### config.mk
export PLATFORM = asap7
export DESIGN_NAME = fetch_stage
export DESIGN_NICKNAME = d
export VERILOG_FILES = /design/src/rtl/fetch_pkg.sv /design/src/rtl/fetch_pc_reg.sv /design/src/rtl/fetch_stage.sv
export SDC_FILE = /design/constraint.sdc
export NUM_CORES = 1
export LEC_CHECK = 0
export ABC_AREA = 1
export CORE_MARGIN = 1
export CORE_UTILIZATION = 58
export CORNER = BC
export CTS_BUF_LIST = BUFx16f_ASAP7_75t_R
export CTS_CLUSTER_DIAMETER = 5
export DETAILED_ROUTE_END_ITERATION = 10
export DONT_BUFFER_PORTS = 1
export PLACE_DENSITY = 0.82
export SLEW_MARGIN = 20
export SYNTH_ARGS = -nofsm -noshare
export SYNTH_HDL_FRONTEND = slang
export SYNTH_HIERARCHICAL = 1
export SYNTH_MINIMUM_KEEP_SIZE = 0
export SYNTH_SLANG_ARGS = --single-unit
### constraint.sdc
# times in ps, capacitances in fF
create_clock -name clk -period 200 [get_ports clk]
set_input_delay 20 -clock clk [delete_from_list [all_inputs] [get_ports clk]]
set_output_delay 20 -clock clk [all_outputs]
set_load 5 [all_outputs]
### src/rtl/fetch_pkg.sv
// rtl/fetch_pkg.sv - shared types and constants for the instruction-fetch stage
package fetch_pkg;

    localparam int INSTR_W = 16;
    localparam int ADDR_W  = 16;

    localparam logic [3:0] OPCODE_HALT = 4'hF;

    typedef enum logic [1:0] {
        START = 2'd0,
        FETCH = 2'd1,
        HALT  = 2'd2
    } state_t;

    typedef struct packed {
        logic [INSTR_W-1:0] instr;
        logic [ADDR_W-1:0]  pc;
        logic [ADDR_W-1:0]  pc_plus2;
        logic               valid;
    } if_id_t;

endpackage

### src/rtl/fetch_pc_reg.sv
// rtl/fetch_pc_reg.sv - program counter with wrap/mask logic and next-PC mux
module fetch_pc_reg
    import fetch_pkg::*;
#(
    parameter logic [15:0] RESET_PC   = 16'h0000,
    parameter int          IMEM_BYTES = 128
) (
    input  logic              clk,
    input  logic              reset,
    input  logic              load,
    input  logic [ADDR_W-1:0] target,
    input  logic              advance,
    output logic [ADDR_W-1:0] pc,
    output logic [ADDR_W-1:0] pc_plus2
);

    // IMEM_BYTES is a power of two, so modulo reduces to an AND mask
    localparam logic [ADDR_W-1:0] PC_MASK = ADDR_W'(IMEM_BYTES - 1);

    logic [ADDR_W-1:0] pc_next;

    assign pc_plus2 = (pc + 16'd2) & PC_MASK;

    // Redirect target wins over sequential advance; targets are halfword aligned
    always_comb begin
        pc_next = pc;
        if (load) begin
            pc_next = target & PC_MASK & 16'hFFFE;
        end else if (advance) begin
            pc_next = pc_plus2;
        end
    end

    // PC register
    always_ff @(posedge clk or negedge reset) begin
        if (!reset) begin
            pc <= RESET_PC;
        end else begin
            pc <= pc_next;
        end
    end

endmodule

### src/rtl/fetch_stage.sv
// rtl/fetch_stage.sv - instruction-fetch stage with IF/ID register (optional perf counters: FETCH_PERF_EN)
module fetch_stage
    import fetch_pkg::*;
#(
    parameter logic [15:0] RESET_PC    = 16'h0000,
    parameter int          IMEM_BYTES  = 128,
    parameter logic [3:0]  HALT_OPCODE = OPCODE_HALT
) (
    input  logic               clk,
    input  logic               reset,
    input  logic               stall,
    input  logic               flush,
    input  logic               redirect_valid,
    input  logic [ADDR_W-1:0]  redirect_target,
    input  logic [INSTR_W-1:0] imem_instruction,
    output logic [ADDR_W-1:0]  imem_address,
    output logic               imem_enable,
    output logic               imem_rw,
    output logic [INSTR_W-1:0] if_id_instr,
    output logic [ADDR_W-1:0]  if_id_pc,
    output logic [ADDR_W-1:0]  if_id_pc_plus2,
    output logic               if_id_valid,
`ifdef FETCH_PERF_EN
    output logic [15:0]        perf_fetch_count,
    output logic [15:0]        perf_stall_count,
`endif
    output logic               halted
);

    state_t            state;
    state_t            state_next;
    if_id_t            if_id;
    logic [ADDR_W-1:0] pc;
    logic [ADDR_W-1:0] pc_plus2;
    logic              pc_load;
    logic              do_fetch;
    logic              clr_valid;

    fetch_pc_reg #(
        .RESET_PC   (RESET_PC),
        .IMEM_BYTES (IMEM_BYTES)
    ) u_pc (
        .clk      (clk),
        .reset    (reset),
        .load     (pc_load),
        .target   (redirect_target),
        .advance  (do_fetch),
        .pc       (pc),
        .pc_plus2 (pc_plus2)
    );

    // State register
    always_ff @(posedge clk or negedge reset) begin
        if (!reset) begin
            state <= START;
        end else begin
            state <= state_next;
        end
    end

    // Next state and per-cycle control: redirect > flush > stall > normal fetch
    always_comb begin
        state_next = state;
        pc_load    = 1'b0;
        do_fetch   = 1'b0;
        clr_valid  = 1'b0;
        case (state)
            START: begin
                state_next = FETCH;
            end
            FETCH: begin
                if (redirect_valid) begin
                    pc_load   = 1'b1;
                    clr_valid = 1'b1;
                end else if (flush) begin
                    clr_valid = 1'b1;
                end else if (!stall) begin
                    do_fetch = 1'b1;
                    if (imem_instruction[15:12] == HALT_OPCODE) begin
                        state_next = HALT;
                    end
                end
            end
            HALT: begin
                // A stalled decode keeps the halt instruction visible until it drains
                clr_valid = !(stall && !flush && !redirect_valid);
                if (redirect_valid) begin
                    pc_load    = 1'b1;
                    state_next = FETCH;
                end
            end
            default: begin
                state_next = START;
            end
        endcase
    end

    // IF/ID pipeline register
    always_ff @(posedge clk or negedge reset) begin
        if (!reset) begin
            if_id <= '0;
        end else if (do_fetch) begin
            if_id <= '{instr: imem_instruction, pc: pc, pc_plus2: pc_plus2, valid: 1'b1};
        end else if (clr_valid) begin
            if_id.valid <= 1'b0;
        end
    end

`ifdef FETCH_PERF_EN
    // Performance counters, free-running and wrapping
    always_ff @(posedge clk or negedge reset) begin
        if (!reset) begin
            perf_fetch_count <= 16'h0000;
            perf_stall_count <= 16'h0000;
        end else begin
            if (do_fetch) begin
                perf_fetch_count <= perf_fetch_count + 16'd1;
            end
            if (state == FETCH && stall && !redirect_valid) begin
                perf_stall_count <= perf_stall_count + 16'd1;
            end
        end
    end
`endif

    assign imem_address   = pc;
    assign imem_enable    = (state != FETCH);
    assign imem_rw        = 1'b1;
    assign halted         = (state == HALT);
    assign if_id_instr    = if_id.instr;
    assign if_id_pc       = if_id.pc;
    assign if_id_pc_plus2 = if_id.pc_plus2;
    assign if_id_valid    = if_id.valid;

endmodule

# == After elaboration in Yosys (flattened, before gate mapping) ==
# Cells that the tools add are included.
# op_classes
n_mul,0
reduce_logical,10
n_addsub,1
magnitude_cmp,0
bitwise_logic,0
mux,19
n_div,0
shifts,0
n_eq_ne,9
# op_table
cell,n
$mux W16,2
$mux W1,10
$mux W2,5
$ne A2 B2 Y1 const B,5
$add A7 B2 Y7 const B,1
$pmux W2 S3,1
$reduce_and A5 Y1,1
$eq A4 B4 Y1 const B,1
$reduce_bool A2 Y1,2
$logic_not A1 Y1,3
$eq A2 B1 Y1 const B,1
$eq A2 B2 Y1 const B,1
$logic_and A1 B1 Y1,2
$logic_not A2 Y1,1
$ne A2 B1 Y1 const B,1
$pmux W1 S2,1
$reduce_or A2 Y1,1
# word_totals
mem_bits_rw,0
input_bits,37
mem_bits_ro,0
register_bits,58
mem_count,0
latchBits,0
wordCells,45
output_inout_bits,68

# == Depth between registers and ports, before layout ==
# depth
ltp_word,7
depth_mapped,9
ltp_nobuf,8

# == By module ==
# The synthesis kept the hierarchy.
# by_module_without_submodules
module,area_per_inst_um2,instances,seq_area_each_um2,cells_per_inst
fetch_stage,45.169,1,19.333,299
fetch_pc_reg,7.582,1,2.274,64

# == Worst setup path after synthesis ==
# OpenSTA, ideal clock, no wires.
# synth_timing
path_type,register to register
from,register state[1]
to,register u_pc.pc[1]
synth_period_minus_slack_ps,200.7
path_slack_ps,-0.7
t_arrival_ps,195.2
path_buffers,1
path_stages_with_launch,10
t_required_ps,194.6
setup_time_ps,5.4
path_cell_list,DFFASRHQNx1 INVx3 NOR3x2 BUFx6f NAND2x1 INVx1 INVx1 NOR2x1 AO22x1 AO21x2
# synth_between
elab_cells_between_ends,7
cone_classes,eq/ne (2); mux (3); reduce/logical (2)
# synth_lines
element,line,text
start: declaration,fetch_stage.sv:30,state_t state;
start signal: assignment,fetch_stage.sv:57,state <= state_next;
$eq A2 B1 Y1,fetch_stage.sv:67,case (state)
$mux W1,fetch_stage.sv:67,
via do_fetch,fetch_stage.sv:36,logic do_fetch;
$reduce_bool A2 Y1 (no source line),--,
end signal: assignment,fetch_pc_reg.sv:39,pc <= pc_next;
end: declaration,fetch_pc_reg.sv:13,"output logic [ADDR_W-1:0] pc,"
# The timed path passes the listed nets, and every way through them passes these cells.
# A chain may end at the register's enable or synchronous reset.

# == Worst setup path after layout ==
# layout_timing
from,register state[1]
to,register if_id (netlist bit if_id_instr[8])
# layout_between
elab_chain_len,2
# layout_rtl
element,line,text
$eq A2 B1 Y1,fetch_stage.sv:67,
$mux W1,fetch_stage.sv:67,
end signal: assignment,fetch_stage.sv:103,"if_id <= '{instr: imem_instruction, pc: pc, pc_plus2: pc_plus2, valid: 1'b1};"
end: declaration,fetch_stage.sv:32,if_id_t if_id;
# Every way passes these cells.

==> metrics.md <==
| Metric | Value |
|---|---|
| CTS buffer count | 9 |
| Die height | 11.5 µm |
| Crit path launch type | flip-flop |
| Slew HR | 38.0% |
| Comb power frac | 42.7% |
| Hold Fails Final Rpt | 0 |
| Sequential Area | 21.6 µm² |
| Register area share after synthesis | 41.0% |
| Die Wd | 11.5 µm |
| Grt ovf | 0 |
| Largest net degree at the start of global routing | 58 |
| Crit Path Class | flip-flop to flip-flop |
| Leakage | 29.3 nW |
| DP HPWL | 653 µm |
| Fin crit period | 202 ps |
| Remaining DRCs | 0 |
| Psw | 998 µW |
| Placed inst area | 55.5 µm² |
| HP Class | input port to flip-flop |
| Critical path data required time | 230 ps |
| Final Net Count | 495 |
| Port bufs | 0 |
| Drt total wl | 942 µm |
| Reg2Reg Depth | 6 |
| Pre-antenna DRT Iters | 4 |
| Internal power | 1.29 mW |
| Net Sw Frac | 43.6% |
| Setup crit end kind | flip-flop |
| Critical Path Fanout Max | 48 |
| Yosys reg bits | 57 |
| Yosys Warn Count | 33 |
| Mapped Cells | 363 |
| Via Count | 3262 |
| Initial DRC count | 89 |
| Worst Slack Setup Final | -1.68 ps |
| Clk_skew | 2.66 ps |
| Initial Utilization | 58.7% |
| Critical path buffer and inverter count | 3 |
| CP max stage delay | 50 ps |
| Core area | 89.8 µm² |
| Post-CTS Resized | 0 |
| Tcrit/Tclk final | 101% |
| Setup-failing EPs final | 3 |
| DR WL/cell | 1.77 µm |
| XOR/XNOR share of the synthesized area | 1.82% |
| Clk network pwr share | 27.2% |
| Antenna viol nets, final | 0 |
| Number of fill cells | 467 |
| Dpl cells | 475 |
| Hold Slack | 0.956 ps |
| Crit-path cells | INVx3 > NOR3x2 > BUFx6f > NAND3x1 > BUFx2 > NAND2x1 |
| Number of distinct library cells after synthesis | 27 |
| Area fraction in compound gates after synthesis | 14.1% |
| First-pass GRT wire length | 1560 µm |
| Crit path DAT | 232 ps |
| Routed vias/inst | 6.13 |
| Synthesized cell area | 52.8 µm² |
| Fin cells | 532 |
| Ports | 105 |
| Fin util | 68.8% |
| Worst-Margin Slew | 199 ps |
| Clock slew at reported path FFs | 7 ps |
| Final instance area | 61.8 µm² |
| MaxCap Viol Count | 0 |
| Hold depth | 2 |
| P per Cell Area | 37000 nW/µm² |
| Largest family of logic cells by synthesized area | simple AND/OR/NAND/NOR gates |
| Antenna diode count | 0 |
| Status | finished with violations |
| Worst reg2reg setup slack | -2 ps |
| Max Freq | 4960 MHz |
| Final Max Slew Viols | 0 |
| Adder-cell share of the synthesized area | 0% |
| Worst-case clock buffer depth | 2 |
| Simple-gate share of the synthesized area | 29.8% |
| Global placement routability congestion | 0.541 |
| Area grow syn2layout | 17.1% |
| CTS Root Cell | BUFx16f |
| CTS tree | built |
| Vias in the first global route | 3215 |
| Clk sink count | 57 |
| Total GRT Usage | 9.06% |
| H-tree levels | 3 |
| Row Count | 35 |
| Clock latency at the later pin of the worst-skew pair | 36 ps |
| Multi-input logic area | 24.1 µm² |
| Failing checks | setup timing |
| Sequential share of power | 30.1% |
| Peak supply drop | 10.7 mV |
| CP delay by family, top | buffers and inverters |
| Avg Cell Area, Syn | 0.145 µm² |
| DIE AREA | 133 µm² |
| Slowest CP cell | DFFASRHQNx1 |
| Worst path depth | 6 |
| Layout cell share with drive strength beyond 1 | 21.9% |
==> sequential cells by signal (all words and copies together) (netlist names) <==
signal          cells
if_id_instr        16
if_id_pc           16
if_id_pc_plus2     16
u_pc/pc             6
state               2
if_id_valid         1
==> worst reg2reg max path: cells and delay by family (launching register included) <==
| kind | cells | stage delay (ps) |
|---|---|---|
| flops | 1 | 50 |
| simple gates | 3 | 83 |
| buf+inv | 3 | 63 |
==> through the flow <==
step           total power [mW]  worst slack (ps)  TNS, ps
3_3_place_gp               1.63              15.6        0
6_report                   2.29             -1.68    -2.64
3_5_place_dp               1.64              13.2        0
4_1_cts                    2.30              9.99        0
5_1_grt                    2.36             -1.09    -1.09
2_1_floorplan              1.59              3.17        0
==> synthesized netlist by cell type <==
master / count / area share, %
AND2x2: 4 / 0.66
AO21x1: 1 / 0.17
AO21x2: 2 / 0.39
AO221x2: 1 / 0.30
AO22x1: 2 / 0.50
AOI22x1: 3 / 0.83
BUFx2: 31 / 4.3
BUFx3: 3 / 0.50
BUFx4f: 2 / 0.44
BUFx6f: 7 / 1.9
DFFASRHQNx1: 57 / 41
INVx1: 62 / 5.1
INVx2: 3 / 0.33
INVx3: 3 / 0.41
NAND2x1: 46 / 7.6
NAND2x2: 10 / 2.8
NAND3x1: 50 / 15
NAND3x2: 1 / 0.55
NOR2x1: 6 / 1.0
NOR2x2: 3 / 0.83
NOR3x1: 2 / 0.61
NOR3x2: 1 / 0.55
OAI21x1: 54 / 12
TIEHIx1: 2 / 0.17
TIELOx1: 1 / 0.083
XNOR2x2: 1 / 0.30
XOR2x2: 5 / 1.5
==> cell usage in the layout (no fill, tap or decap), types with 2 or more instances in the layout <==
cell / netlist / layout
AND2x2: 4 / 4
AO21x2: 2 / 2
AO22x1: 2 / 2
AOI22x1: 3 / 3
BUFx16f: 0 / 9
BUFx2: 31 / 40
BUFx3: 3 / 7
BUFx6f: 7 / 5
DFFASRHQNx1: 57 / 57
INVx1: 62 / 62
INVx2: 3 / 9
INVx3: 3 / 3
NAND2x1: 46 / 46
NAND2x2: 10 / 10
NAND3x1: 50 / 50
NOR2x1: 6 / 6
NOR2x2: 3 / 3
NOR3x1: 2 / 2
OAI21x1: 54 / 54
TIEHIx1: 2 / 58
TIELOx1: 1 / 20
XOR2x2: 5 / 5
==> logic make-up after synthesis <==
family / Yosys count
buf+inv: 111
simple gates: 123
compound gates: 63
xor+xnor: 6
flops: 57
other cells: 3
==> worst paths after layout <==
check                                        from                            end
min in group asynchronous                   reset  if_id_pc_plus2[0]$_DFFE_PN0P_
hold / removal                 redirect_target[1]         u_pc/pc[1]$_DFFE_PN0P_
max in group asynchronous                   reset    if_id_instr[10]$_DFFE_PN0P_
setup reg to reg             state[1]$_DFFE_PN0P_     if_id_instr[8]$_DFFE_PN0P_
setup / recovery             state[1]$_DFFE_PN0P_     if_id_instr[8]$_DFFE_PN0P_
hold reg to reg            u_pc/pc[5]$_DFFE_PN0P_         u_pc/pc[5]$_DFFE_PN0P_
==> power groups by stage <==
stage | Sequential, mW | Combinational [mW] | Clock, mW
floorplan | 0.691 | 0.903 | 0
global placement | 0.694 | 0.937 | 0
detailed placement | 0.695 | 0.948 | 0
CTS | 0.690 | 0.983 | 0.626
global route | 0.698 | 1.02 | 0.640
finish | 0.689 | 0.977 | 0.623
==> routing by layer <==
layer | vias up | routed length (µm) | track usage (%)
M5 | 0 | 49 | 3.19
M7 | - | 0 | 0
M3 | 200 | 460 | 18.2
M4 | 63 | 114 | 4.04
M1 | 1211 | - | -
M2 | 1788 | 318 | 19.1
M6 | 0 | 0 | 0
==> timing repair <==
action                     in CTS  in global routing
setup buffers                   0                  2
hold endpoints to repair       79                  3
setup endpoints to repair       0                 14
hold buffers                   37                  3
==> layout make-up <==
cell class,instances,area share (%)
multi-input combinational,192,39.1
sequential,57,35.0
timing repair buffer,52,6.89
tie,78,5.52
inverter,68,5.05
clock buffer,9,4.67
tap,70,3.30
clock inverter,6,0.543
Note: power is estimated with default switching activity, not from simulation.
